==> src/rtl/vend_dispenser_pkg.sv <==
// Shared change codes, FSM state encoding and queue entry layout for the
// vending dispenser.
package vend_dispenser_pkg;

    localparam logic [1:0] CHG_NONE = 2'b00;
    localparam logic [1:0] CHG_ONE  = 2'b01;
    localparam logic [1:0] CHG_TWO  = 2'b10;
    localparam logic [1:0] CHG_BAD  = 2'b11;

    typedef enum logic [2:0] {
        ST_IDLE      = 3'd0,
        ST_MOTOR     = 3'd1,
        ST_KICK      = 3'd2,
        ST_WAIT_COIN = 3'd3,
        ST_FAULT     = 3'd4
    } state_e;

    typedef struct packed {
        logic       vend;
        logic [1:0] chg;
    } evt_t;

    function automatic logic [1:0] chg_coins(input logic [1:0] chg);
        case (chg)
            CHG_ONE: return 2'd1;
            CHG_TWO: return 2'd2;
            default: return 2'd0;
        endcase
    endfunction

endpackage

==> src/rtl/vend_dispenser_if.sv <==
// Event/actuator bundle between the vending controller side and the dispenser.
interface vend_dispenser_if #(
    parameter int DEPTH = 4
);
    localparam int PW = $clog2(DEPTH + 1);

    logic          vend;
    logic [1:0]    change;
    logic          coin_sensed;
    logic          fault_clr;
    logic          motor_on;
    logic          hopper_kick;
    logic          busy;
    logic          fault;
    logic          overflow;
    logic          bad_code;
    logic [PW-1:0] pending;

    modport master (
        output vend, change, coin_sensed, fault_clr,
        input  motor_on, hopper_kick, busy, fault, overflow, bad_code, pending
    );

    modport slave (
        input  vend, change, coin_sensed, fault_clr,
        output motor_on, hopper_kick, busy, fault, overflow, bad_code, pending
    );

endinterface

==> src/rtl/vend_dispenser_fifo.sv <==
// Small synchronous FIFO for vend events; pointers and count reset
// asynchronously, storage is left unreset.
module vend_dispenser_fifo #(
    parameter int DEPTH = 4,
    parameter int W     = 3
) (
    input  logic                       clk,
    input  logic                       rst,
    input  logic                       push_i,
    input  logic                       pop_i,
    input  logic [W-1:0]               wdata_i,
    output logic [W-1:0]               rdata_o,
    output logic                       full_o,
    output logic                       empty_o,
    output logic [$clog2(DEPTH+1)-1:0] count_o
);
    localparam int CW = $clog2(DEPTH + 1);
    localparam int AW = (DEPTH > 1) ? $clog2(DEPTH) : 1;

    logic [W-1:0]  mem_q [DEPTH];
    logic [AW-1:0] wr_q, rd_q;
    logic [CW-1:0] cnt_q;

    function automatic logic [AW-1:0] ptr_inc(input logic [AW-1:0] p);
        return (p == AW'(DEPTH - 1)) ? '0 : p + 1'b1;
    endfunction

    always_ff @(posedge clk) begin
        if (push_i) mem_q[wr_q] <= wdata_i;
    end

    // A push into a full queue is legal only alongside a pop; the head is read
    // before the write lands, so the shared slot is safe.
    always_ff @(posedge clk or posedge rst) begin
        if (rst) begin
            wr_q  <= '0;
            rd_q  <= '0;
            cnt_q <= '0;
        end else begin
            if (push_i) wr_q <= ptr_inc(wr_q);
            if (pop_i)  rd_q <= ptr_inc(rd_q);
            case ({push_i, pop_i})
                2'b10:   cnt_q <= cnt_q + 1'b1;
                2'b01:   cnt_q <= cnt_q - 1'b1;
                default: cnt_q <= cnt_q;
            endcase
        end
    end

    assign rdata_o = mem_q[rd_q];
    assign full_o  = (cnt_q == CW'(DEPTH));
    assign empty_o = (cnt_q == '0);
    assign count_o = cnt_q;

endmodule

==> src/rtl/vend_dispenser.sv <==
// Queues vend events and sequences the product motor and coin-return hopper,
// confirming every returned coin against the hopper exit sensor.
module vend_dispenser
    import vend_dispenser_pkg::*;
#(
    parameter int DEPTH        = 4,
    parameter int MOTOR_CYC    = 8,
    parameter int COIN_TIMEOUT = 16
) (
    input  logic             clk,
    input  logic             rst,
    vend_dispenser_if.slave  bus
);
    localparam int PW = $clog2(DEPTH + 1);
    localparam int MW = (MOTOR_CYC > 1) ? $clog2(MOTOR_CYC) : 1;
    localparam int TW = (COIN_TIMEOUT > 1) ? $clog2(COIN_TIMEOUT) : 1;

    state_e        state_q;
    logic [MW-1:0] mcnt_q;
    logic [TW-1:0] tmr_q;
    logic [1:0]    coins_q;
    logic          overflow_q;
    logic          bad_q;

    evt_t          evt_d;
    evt_t          head;
    logic          push_req_d;
    logic          push_d;
    logic          pop_d;
    logic          full;
    logic          empty;
    logic [PW-1:0] count;

    // An invalid code still dispenses if vend is set, but never returns coins.
    always_comb begin
        evt_d.vend = bus.vend;
        evt_d.chg  = (bus.change == CHG_BAD) ? CHG_NONE : bus.change;
        push_req_d = bus.vend || (bus.change == CHG_ONE) || (bus.change == CHG_TWO);
    end

    assign pop_d  = (state_q == ST_IDLE) && !empty;
    assign push_d = push_req_d && (!full || pop_d);

    vend_dispenser_fifo #(
        .DEPTH (DEPTH),
        .W     ($bits(evt_t))
    ) u_fifo (
        .clk     (clk),
        .rst     (rst),
        .push_i  (push_d),
        .pop_i   (pop_d),
        .wdata_i (evt_d),
        .rdata_o (head),
        .full_o  (full),
        .empty_o (empty),
        .count_o (count)
    );

    // Sticky flags: a new event in the same cycle as fault_clr wins.
    always_ff @(posedge clk or posedge rst) begin
        if (rst) begin
            overflow_q <= 1'b0;
            bad_q      <= 1'b0;
        end else begin
            if (bus.fault_clr) begin
                overflow_q <= 1'b0;
                bad_q      <= 1'b0;
            end
            if (push_req_d && !push_d) overflow_q <= 1'b1;
            if (bus.change == CHG_BAD) bad_q      <= 1'b1;
        end
    end

    always_ff @(posedge clk or posedge rst) begin
        if (rst) begin
            state_q <= ST_IDLE;
            mcnt_q  <= '0;
            tmr_q   <= '0;
            coins_q <= '0;
        end else begin
            case (state_q)
                ST_IDLE: begin
                    if (!empty) begin
                        coins_q <= chg_coins(head.chg);
                        if (head.vend) begin
                            state_q <= ST_MOTOR;
                            mcnt_q  <= MW'(MOTOR_CYC - 1);
                        end else if (chg_coins(head.chg) != 2'd0) begin
                            state_q <= ST_KICK;
                        end
                    end
                end
                ST_MOTOR: begin
                    if (mcnt_q == '0)
                        state_q <= (coins_q != 2'd0) ? ST_KICK : ST_IDLE;
                    else
                        mcnt_q <= mcnt_q - 1'b1;
                end
                ST_KICK: begin
                    tmr_q   <= TW'(COIN_TIMEOUT - 1);
                    state_q <= ST_WAIT_COIN;
                end
                ST_WAIT_COIN: begin
                    if (bus.coin_sensed) begin
                        coins_q <= coins_q - 2'd1;
                        state_q <= (coins_q > 2'd1) ? ST_KICK : ST_IDLE;
                    end else if (tmr_q == '0) begin
                        state_q <= ST_FAULT;
                    end else begin
                        tmr_q <= tmr_q - 1'b1;
                    end
                end
                ST_FAULT: begin
                    if (bus.fault_clr) begin
                        state_q <= ST_IDLE;
                        coins_q <= '0;
                    end
                end
                default: state_q <= ST_IDLE;
            endcase
        end
    end

    assign bus.motor_on    = (state_q == ST_MOTOR);
    assign bus.hopper_kick = (state_q == ST_KICK);
    assign bus.fault       = (state_q == ST_FAULT);
    assign bus.busy        = (state_q != ST_IDLE) || !empty;
    assign bus.overflow    = overflow_q;
    assign bus.bad_code    = bad_q;
    assign bus.pending     = count;

endmodule

==> src/flat_wrapper.sv <==
// flat-port wrapper written by rule: the top's interface ports become plain ports
module vend_dispenser_flat import vend_dispenser_pkg::*;
#(
    parameter int DEPTH        = 4,
    parameter int MOTOR_CYC    = 8,
    parameter int COIN_TIMEOUT = 16
)
  (clk, rst, bus_vend, bus_change, bus_coin_sensed, bus_fault_clr, bus_motor_on, bus_hopper_kick, bus_busy, bus_fault, bus_overflow, bus_bad_code, bus_pending);
  vend_dispenser_if #(.DEPTH(DEPTH)) bus_i ();
  input  logic clk;
  input  logic rst;
  input wire logic [$bits(bus_i.vend)-1:0] bus_vend;
  input wire logic [$bits(bus_i.change)-1:0] bus_change;
  input wire logic [$bits(bus_i.coin_sensed)-1:0] bus_coin_sensed;
  input wire logic [$bits(bus_i.fault_clr)-1:0] bus_fault_clr;
  output wire logic [$bits(bus_i.motor_on)-1:0] bus_motor_on;
  output wire logic [$bits(bus_i.hopper_kick)-1:0] bus_hopper_kick;
  output wire logic [$bits(bus_i.busy)-1:0] bus_busy;
  output wire logic [$bits(bus_i.fault)-1:0] bus_fault;
  output wire logic [$bits(bus_i.overflow)-1:0] bus_overflow;
  output wire logic [$bits(bus_i.bad_code)-1:0] bus_bad_code;
  output wire logic [$bits(bus_i.pending)-1:0] bus_pending;
  assign bus_i.vend = bus_vend;
  assign bus_i.change = bus_change;
  assign bus_i.coin_sensed = bus_coin_sensed;
  assign bus_i.fault_clr = bus_fault_clr;
  assign bus_motor_on = bus_i.motor_on;
  assign bus_hopper_kick = bus_i.hopper_kick;
  assign bus_busy = bus_i.busy;
  assign bus_fault = bus_i.fault;
  assign bus_overflow = bus_i.overflow;
  assign bus_bad_code = bus_i.bad_code;
  assign bus_pending = bus_i.pending;
  vend_dispenser #(.DEPTH(DEPTH), .MOTOR_CYC(MOTOR_CYC), .COIN_TIMEOUT(COIN_TIMEOUT)) u_core (.clk(clk), .rst(rst), .bus(bus_i));
endmodule
==> config.mk <==
export PLATFORM = asap7
export DESIGN_NAME = vend_dispenser_flat
export DESIGN_NICKNAME = d
export VERILOG_FILES = /design/src/rtl/vend_dispenser_pkg.sv /design/src/rtl/vend_dispenser_if.sv /design/src/rtl/vend_dispenser_fifo.sv /design/src/rtl/vend_dispenser.sv /design/src/flat_wrapper.sv
export SDC_FILE = /design/constraint.sdc
export NUM_CORES = 1
export LEC_CHECK = 0
export BUFFER_PORTS_ARGS = -buffer_cell BUFx2_ASAP7_75t_R
export CORE_MARGIN = 1
export CORE_UTILIZATION = 50
export CORNER = BC
export CTS_BUF_LIST = BUFx4_ASAP7_75t_R BUFx8_ASAP7_75t_R BUFx16f_ASAP7_75t_R
export DETAILED_ROUTE_END_ITERATION = 10
export PLACE_DENSITY_LB_ADDON = 0.12
export SLEW_MARGIN = 5
export SYNTH_ARGS = -nofsm -noshare
export SYNTH_HDL_FRONTEND = slang
export SYNTH_HIERARCHICAL = 1
export SYNTH_MINIMUM_KEEP_SIZE = 0
export SYNTH_SLANG_ARGS = --single-unit
==> constraint.sdc <==
# times in ps, capacitances in fF
create_clock -name clk -period 214 [get_ports clk]
set_input_delay 0 -clock clk [delete_from_list [all_inputs] [get_ports clk]]
set_output_delay 0 -clock clk [all_outputs]
set_load 10 [all_outputs]
==> flow_metrics.env, run 1 <==
export IMPL_core_um2=53.9
export IMPL_use_m2=0.145
export IMPL_ys_warn_count=34
export IMPL_wl_per_cell_um=1.44
export IMPL_wirelength_um=468
export IMPL_crit_buf_inv=1
export IMPL_netlist_area_um2=27.7
export IMPL_end_kind="flop"
export IMPL_wl_m2_um=180
export IMPL_via_count=1929
export IMPL_final_nets=278
export IMPL_cp_startpoint="u_core/u_fifo/rd_q[0]$_DFFE_PP0P_"
export IMPL_critPathRequiredTime_ps=242
export IMPL_timing_rr_end="u_core/state_q[1]$_DFFE_PP0P_"
export IMPL_rr_worst_depth=8
export IMPL_dr_pass1_iters=4
export IMPL_tritoncts="built"
export IMPL_fp_dieH_um=9.44
export IMPL_synth_most_common_cell="INVx1"
export IMPL_fin_crit_sh=0.969
export IMPL_grt_max_degree=15
export IMPL_antenna_cells=0
export IMPL_max_freq_mhz=4820
export IMPL_cp_top_family="compound AO/OA/AOI/OAI gates"
export IMPL_grt_pass1_wl_um=790
export IMPL_final_cells=326
export IMPL_grt_util_m4=0.0231
export IMPL_clkSinkCount=33
export IMPL_drv_slew=0
export IMPL_post_drt_via_cell_ratio=5.92
export IMPL_final_hold_violation_count=0
export IMPL_rsz0062_at_grt="no"
export IMPL_die_w_um=9.44
export IMPL_overflow=0
export IMPL_critPathMaxStageDelay_ps=43
export IMPL_synth_area_leaders="DFFASRHQNx1 (29%), DFFHQNx1 (13%), INVx1 (5.4%)"
export IMPL_grt_util_all_layers=0.0699
export IMPL_cellPowerDensity_nw_per_um2=49500
export IMPL_die_area_um2=89.1
export IMPL_io_buffers=15
export IMPL_dp_cells=302
export IMPL_dp_hpwl_um=357
export IMPL_wl_m3_um=242
export IMPL_arrival_ps=235
export IMPL_clock_path_buffers=2
export IMPL_synthCells=205
export IMPL_wl_m4_um=28
export IMPL_tightest_slew_ps=87.8
export IMPL_place_congestion=0.550
export IMPL_r2r_slack_ps=7
export IMPL_initial_core_util=0.513
export IMPL_min_period_ps=207
export IMPL_finalClockSkew_ps=2.27
export IMPL_cp_slowest_cell="DFFASRHQNx1"
export IMPL_hold_path_depth=4
export IMPL_reg2reg_from="u_core/u_fifo/rd_q[0]$_DFFE_PP0P_"
export IMPL_relSlewSlack=0.726
export IMPL_worst_path_max_fanout=11
export IMPL_synth_common_cells="INVx1 (34), DFFASRHQNx1 (21), NOR2x1 (17)"
export IMPL_synth_ff_type="DFFASRHQNx1"
export IMPL_worstSkewPairLatency_ps=40
export IMPL_cts_root_buf="BUFx4"
export IMPL_syn_to_final_growth_pct=22.7
export IMPL_drt_iter0_markers=36
export IMPL_grt_use_m3=0.146
export IMPL_leakage_nw=18.7
export IMPL_ir_drop_v=0.00858
export IMPL_fp_row_count=27
export IMPL_clkTransAtPathRegs_ps=15
export IMPL_min_path_type="input port to flop"
export IMPL_cp_cell_sequence="BUFx6f, NAND2x1, OA211x2, AO21x2, XNOR2x2, AND4x1, OR5x1, OA21x2"
export IMPL_drv_cap=0
export IMPL_setup_viol=0
export IMPL_numCtsBuffers=5
export IMPL_final_setup_tns_ps=0
export IMPL_synth_avg_cell_area_um2=0.135
export IMPL_synth_seq_cells=33
export IMPL_post_place_ws_ps=7.80
export IMPL_grt_pass1_vias=1826
export IMPL_boundaryPins=16
export IMPL_fin_util=0.629
export IMPL_synth_top_area_frac=0.288
export IMPL_cp_depth=8
export IMPL_synth_cell_type_count=38
export IMPL_cts_max_level=2
export IMPL_async_flop_share=0.636
export IMPL_ant_nets=0
export IMPL_cp_start_kind="flop"
export IMPL_status="completed"
export IMPL_drive_gt1_frac=0.404
export IMPL_grt_busiest_layer="M3"
export IMPL_endpoint="u_core/state_q[1]$_DFFE_PP0P_"
export IMPL_yosys_area_top_type="DFFASRHQNx1"
export IMPL_drc=0
export IMPL_setup_ws_ps=6.67
export IMPL_crit_type="flop to flop"
export IMPL_yosysSeqAreaShare=0.414
[sequential cells by signal (all words and copies together), names as in the netlist]
signal	count
u_core/bus.bad_code	1
u_core/state_q	3
u_core/u_fifo/rd_q	2
u_core/coins_q	2
u_core/tmr_q	4
u_core/u_fifo/mem_q	12
u_core/u_fifo/count_o	3
u_core/bus.overflow	1
u_core/mcnt_q	3
u_core/u_fifo/wr_q	2
[per-stage QoR]
step / area, µm² / hold WS, ps / power [W]
floorplan: 28.6 / -5.89 / 0.00138
detailed placement: 32.1 / 11.0 / 0.00153
global route: 33.9 / 0.861 / 0.00173
finish: 33.9 / 0.711 / 0.00168
global placement: 32.1 / 10.3 / 0.00152
CTS: 33.9 / 0.122 / 0.00168
[placed cells by master (no fill, tap or decap), drive strengths merged, types with 3 or more instances in the layout]
cell type	instances
AOI21	3
AO21	22
AND3	16
DFFHQN	12
OR3	4
AND4	6
OA211	9
XNOR2	8
OR2	7
TIEHI	21
NOR2	17
AND2	6
INV	40
OA21	6
NAND2	8
OAI21	4
BUF	48
DFFASRHQN	21
[cell families after synthesis]
logic type                after synthesis  share of synthesized area
AOI/OAI and AO/OA                      53                      0.215
xor gates and xnor gates                9                     0.0538
buffers and inverters                  40                     0.0738
DFF                                    33                      0.414
other                                   2                    0.00316
and+or+nand+nor                        68                      0.240
[power breakdown]
group          switching, W  leakage [nW]  internal, W  total [W]
clock network     0.0000775         0.489    0.0000691   0.000147
logic              0.000510          13.8     0.000516    0.00103
registers         0.0000924          4.43     0.000414   0.000507
[tightest hold or removal path: stages]
cell and delay (ps):
BUFx2 10, BUFx2 16, AND4x2 15, AO21x1 12
[how the worst min path moves through the flow]
stage                             start                              endpoint
after CTS                      bus_vend   u_core/u_fifo/mem_q[3][2]$_DFFE_PP_
after global placement              rst  u_core/u_fifo/count_o[2]$_DFFE_PP0P_
after floorplan           bus_fault_clr       u_core/bus.overflow$_DFFE_PP0P_
after detailed placement  bus_fault_clr       u_core/bus.overflow$_DFFE_PP0P_
final                          bus_vend   u_core/u_fifo/mem_q[3][2]$_DFFE_PP_
after global routing           bus_vend   u_core/u_fifo/mem_q[3][2]$_DFFE_PP_
[metal layers]
layer | up-vias | share of wire
M2 | 1047 | 0.38
M4 | 16 | 0.060
M7 | - | 0
M1 | 795 | -
M5 | 0 | 0.034
M3 | 71 | 0.52
M6 | 0 | 0
[layout make-up]
type	count	area (µm²)
Tie cell	21	0.919
Multi-Input combinational cell	130	14.2
Tap cell	54	1.57
Timing Repair Buffer	42	3.34
Sequential cell	33	11.5
Fill cell	314	20.0
Clock inverter	2	0.0875
Clock buffer	6	0.612
Inverter	38	1.76
[what timing repair did]
item,in CTS,in global routing
setup buffers,0,0
hold buffers,16,0
endpoints found under the hold margin,37,0
gates resized for setup,0,0
Note: power is estimated with default switching activity, not from simulation.
==> run 2: changes to the inputs <==
Settings changed: CORE_UTILIZATION 50 to 30.
==> flow_metrics.env, run 2 (synthesized netlist as in run 1, its figures left out) <==
export IMPL_tightest_slew_ps=87.7
export IMPL_cp_startpoint="u_core/u_fifo/rd_q[0]$_DFFE_PP0P_"
export IMPL_grt_util_all_layers=0.0486
export IMPL_drive_gt1_frac=0.422
export IMPL_relSlewSlack=0.726
export IMPL_worst_path_max_fanout=6
export IMPL_wirelength_um=513
export IMPL_hold_path_depth=4
export IMPL_n_fill_cell=457
export IMPL_grt_pass1_vias=1827
export IMPL_ant_nets=0
export IMPL_antenna_cells=0
export IMPL_numCtsBuffers=5
export IMPL_clkTransAtPathRegs_ps=15
export IMPL_place_congestion=0.529
export IMPL_leakage_nw=19.0
export IMPL_hold_path_end="u_core/u_fifo/mem_q[3][2]$_DFFE_PP_"
export IMPL_drv_slew=0
export IMPL_crit_type="flop to flop"
export IMPL_final_cell_mix="BUFx2 (32), INVx1 (32), DFFASRHQNx1 (21), TIEHIx1 (21), NOR2x1 (17)"
export IMPL_syn_to_final_growth_pct=25.5
export IMPL_overflow=0
export IMPL_grt_max_degree=15
export IMPL_fp_dieH_um=11.6
export IMPL_cp_start_kind="flop"
export IMPL_worstSkewPairLatency_ps=41
export IMPL_grt_pass1_wl_um=838
export IMPL_final_nets=282
export IMPL_largest_register_ffs=12
export IMPL_reg2reg_from="u_core/u_fifo/rd_q[0]$_DFFE_PP0P_"
export IMPL_arrival_ps=236
export IMPL_wl_per_cell_um=1.49
export IMPL_cts_max_level=2
export IMPL_drt_iter0_markers=44
export IMPL_cellPowerDensity_nw_per_um2=49200
export IMPL_die_w_um=11.6
export IMPL_dp_cells=318
export IMPL_drc=0
export IMPL_boundaryPins=16
export IMPL_ir_drop_v=0.00834
export IMPL_end_kind="flop"
export IMPL_reg_largest_list="u_core/u_fifo/mem_q x12, u_core/tmr_q x4"
export IMPL_dr_pass1_iters=3
export IMPL_r2r_slack_ps=5
export IMPL_timing_rr_end="u_core/state_q[1]$_DFFE_PP0P_"
export IMPL_critPathRequiredTime_ps=241
export IMPL_max_freq_mhz=4790
export IMPL_setup_viol=0
export IMPL_final_hold_violation_count=0
export IMPL_via_count=1915
export IMPL_die_area_um2=135
export IMPL_rr_worst_depth=8
export IMPL_clkSinkCount=33
export IMPL_fin_crit_sh=0.975
export IMPL_initial_core_util=0.306
export IMPL_whs_ps=0.970
export IMPL_drv_cap=0
export IMPL_min_from="bus_vend"
export IMPL_fp_row_count=35
export IMPL_min_period_ps=209
export IMPL_core_um2=90.3
export IMPL_io_buffers=15
export IMPL_post_drt_via_cell_ratio=5.55
export IMPL_tritoncts="built"
export IMPL_largest_register="u_core/u_fifo/mem_q"
export IMPL_final_cells=345
export IMPL_status="completed"
export IMPL_finalClockSkew_ps=2.29
export IMPL_clock_path_buffers=2
export IMPL_cts_root_buf="BUFx4"
export IMPL_min_path_type="input port to flop"
export IMPL_dp_hpwl_um=381
run 2: cell types whose count changed in the layout (fill, tap and decap cells not counted), sizes merged:
cell / change
INV: -1
BUF: +4
run 2: how the worst max path moves through the flow:
stage	end	slack, ps	depth (start not counted)
6_report	u_core/state_q[1]$_DFFE_PP0P_	5	8
5_1_grt	u_core/state_q[1]$_DFFE_PP0P_	-0.1	8
4_1_cts	u_core/u_fifo/count_o[2]$_DFFE_PP0P_	4	9
3_5_place_dp	u_core/u_fifo/count_o[2]$_DFFE_PP0P_	6	9
3_3_place_gp	u_core/state_q[2]$_DFFE_PP0P_	5	8
2_1_floorplan	u_core/u_fifo/count_o[1]$_DFFE_PP0P_	-10	9
run 2: per-stage QoR:
step	cell area, µm²	util	TNS, ps	worst slack, ps	power [W]
finish	34.7	0.384	0	5.25	0.00171
global route	34.7	0.384	-0.132	-0.132	0.00177
CTS	34.4	0.380	0	3.94	0.00169
detailed placement	32.5	0.360	0	6.07	0.00153
global placement	32.5	0.360	0	5.03	0.00154
floorplan	28.6	-	-61.5	-9.62	0.00138
run 2: critical path, cell delays in order (launching register included):
cell and delay, ps:
DFFASRHQNx1 46, BUFx6f 18, NAND2x1 6, OA211x2 25, AO21x2 20, XNOR2x2 21, AND4x1 24, OR5x1 19
OA21x2 16
run 2: power by group:
group | internal [W] | switching [W]
logic | 0.000537 | 0.000519
clock network | 0.0000685 | 0.0000772
registers | 0.000414 | 0.0000909
total | 0.00102 | 0.000687
run 2: routing by layer:
| metal | GRT usage | wire [µm] | share of wire |
|---|---|---|---|
| M2 | 0.108 | 231 | 0.45 |
| M7 | 0 | 0 | 0 |
| M4 | 0.0160 | 16 | 0.031 |
| M6 | 0 | 0 | 0 |
| M3 | 0.0980 | 249 | 0.49 |
| M5 | 0.0153 | 15 | 0.029 |
run 2: cell type report:
type,instances,area (µm²),share of cell area
clock buffers,6,0.612,0.0176
clock inverters,1,0.0583,0.00168
inverters,38,1.78,0.0512
multi-input cells,130,14.2,0.408
flip-flops and latches,33,11.5,0.330
well taps,70,2.04,0.0588
tie cells,21,0.919,0.0265
repair buffers,46,3.67,0.106
run 2: repair_timing:
item,CTS,global route
setup buffers,0,3
hold buffers,16,0
gates resized for setup,0,1
endpoints found under the hold margin,37,0
setup endpoints to repair,0,3
==> run 3: changes to the inputs <==
Settings changed: CORE_UTILIZATION 30 to 35.
==> flow_metrics.env, run 3 (synthesized netlist as in run 1, its figures left out) <==
export IMPL_status="completed"
export IMPL_max_freq_mhz=4780
export IMPL_wl_m2_um=204
export IMPL_core_um2=76.5
export IMPL_wl_m3_um=240
export IMPL_wl_per_cell_um=1.40
export IMPL_setup_viol=0
export IMPL_end_kind="flop"
export IMPL_hold_path_end="u_core/bus.overflow$_DFFE_PP0P_"
export IMPL_cp_startpoint="u_core/u_fifo/rd_q[0]$_DFFE_PP0P_"
export IMPL_drive_gt1_frac=0.420
export IMPL_reg_largest_list="u_core/u_fifo/mem_q x12, u_core/tmr_q x4"
export IMPL_cp_cell_sequence="BUFx6f, NAND2x1, OA211x2, AO21x2, XNOR2x2, AND4x1, OR5x1, OA21x2"
export IMPL_cts_root_buf="BUFx4"
export IMPL_leakage_nw=18.9
export IMPL_rr_worst_depth=8
export IMPL_fp_row_count=32
export IMPL_die_w_um=10.9
export IMPL_multi_input_area_um2=14.2
export IMPL_total_power_w=0.00169
export IMPL_min_from="bus_fault_clr"
export IMPL_relSlewSlack=0.722
export IMPL_antenna_cells=0
export IMPL_rsz0062_at_grt="yes"
export IMPL_final_cells=338
export IMPL_dp_hpwl_um=365
export IMPL_r2r_slack_ps=5
export IMPL_via_count=1922
export IMPL_critPathMaxStageDelay_ps=44
export IMPL_min_path_type="input port to flop"
export IMPL_grt_pass1_vias=1801
export IMPL_worst_path_max_fanout=11
export IMPL_crit_type="flop to flop"
export IMPL_cp_top_family="compound AO/OA/AOI/OAI gates"
export IMPL_n_fill_cell=426
export IMPL_tritoncts="built"
export IMPL_fp_dieH_um=10.9
export IMPL_final_cell_mix="BUFx2 (32), INVx1 (32), DFFASRHQNx1 (21), TIEHIx1 (21), NOR2x1 (17)"
export IMPL_initial_core_util=0.361
export IMPL_reg2reg_from="u_core/u_fifo/rd_q[0]$_DFFE_PP0P_"
export IMPL_grt_max_degree=15
export IMPL_cp_slowest_cell="DFFASRHQNx1"
export IMPL_boundaryPins=16
export IMPL_timing_rr_end="u_core/state_q[1]$_DFFE_PP0P_"
export IMPL_dp_cells=313
export IMPL_drv_cap=0
export IMPL_critPathRequiredTime_ps=242
export IMPL_worstSkewPairLatency_ps=41
export IMPL_post_drt_via_cell_ratio=5.69
export IMPL_finalClockSkew_ps=2.70
export IMPL_crit_buf_inv=1
export IMPL_cellPowerDensity_nw_per_um2=48900
export IMPL_arrival_ps=237
export IMPL_drt_iter0_markers=21
export IMPL_final_nets=280
export IMPL_min_period_ps=209
export IMPL_fin_crit_sh=0.978
export IMPL_dr_pass1_iters=2
export IMPL_ant_nets=0
export IMPL_drc=0
export IMPL_postCtsSetupRepairBufs=0
export IMPL_drv_slew=0
export IMPL_hold_path_depth=5
export IMPL_tightest_slew_ps=89.0
export IMPL_clkSinkCount=33
export IMPL_place_congestion=0.551
export IMPL_clock_path_buffers=2
export IMPL_syn_to_final_growth_pct=24.5
export IMPL_die_area_um2=119
export IMPL_largest_register_ffs=12
export IMPL_cts_max_level=2
export IMPL_numCtsBuffers=5
export IMPL_ir_drop_v=0.00914
export IMPL_grt_util_all_layers=0.0525
export IMPL_final_hold_violation_count=0
export IMPL_register_area_um2=11.5
export IMPL_clkTransAtPathRegs_ps=16
export IMPL_wirelength_um=473
export IMPL_wl_m4_um=15
export IMPL_overflow=0
export IMPL_grt_pass1_wl_um=809
export IMPL_cp_start_kind="flop"
export IMPL_cp_depth=8
export IMPL_io_buffers=15
export IMPL_largest_register="u_core/u_fifo/mem_q"
[run 3: power breakdown]
part           leakage [nW]  switching [W]  internal (W)
Combinational          13.9       0.000515      0.000519
Clock                 0.522      0.0000802     0.0000699
Sequential             4.43      0.0000871      0.000414
[run 3: per-stage QoR]
stage	hold slack, ps	setup TNS, ps	setup WS (ps)	utilization	area, µm²
6_report	3.22	0	4.76	0.450	34.4
2_1_floorplan	-5.89	-61.5	-9.62	-	28.6
5_1_grt	3.31	-0.139	-0.139	0.450	34.4
4_1_cts	2.69	0	4.86	0.450	34.4
3_5_place_dp	10.2	0	6.93	0.424	32.4
3_3_place_gp	11.3	0	6.60	0.424	32.4
[run 3: layout make-up]
class	count	share of cell area
Sequential cell	33	0.333
Inverter	38	0.0517
Clock inverter	2	0.00339
Multi-Input combinational cell	130	0.412
Timing Repair Buffer	44	0.102
Tie cell	21	0.0267
Tap cell	64	0.0542
Clock buffer	6	0.0178
[run 3: worst max-delay path by stage]
stage | endpoint | slack [ps]
floorplan | u_core/u_fifo/count_o[1]$_DFFE_PP0P_ | -10
global placement | u_core/state_q[2]$_DFFE_PP0P_ | 7
detailed placement | u_core/u_fifo/count_o[2]$_DFFE_PP0P_ | 7
CTS | u_core/state_q[2]$_DFFE_PP0P_ | 5
global route | u_core/state_q[1]$_DFFE_PP0P_ | -0.1
finish | u_core/state_q[1]$_DFFE_PP0P_ | 5
[run 3: tightest hold or removal path, cell delays in order]
cell and delay, ps:
BUFx2 10, BUFx2 13, BUFx2 15, OAI22x1 6, BUFx2 13
[run 3: what timing repair did]
action	CTS	global route
hold buffers	17	0
endpoints found under the setup margin	0	3
endpoints found under the hold margin	37	0
resized for setup	0	1
[run 3: layer usage]
layer / share of wire / GRT usage / vias up
M7: 0 / 0 / -
M6: 0 / 0 / 0
M5: 0.025 / 0.0170 / 0
M4: 0.032 / 0.0174 / 18
M3: 0.51 / 0.106 / 45
M2: 0.43 / 0.115 / 1060
M1: - / - / 799
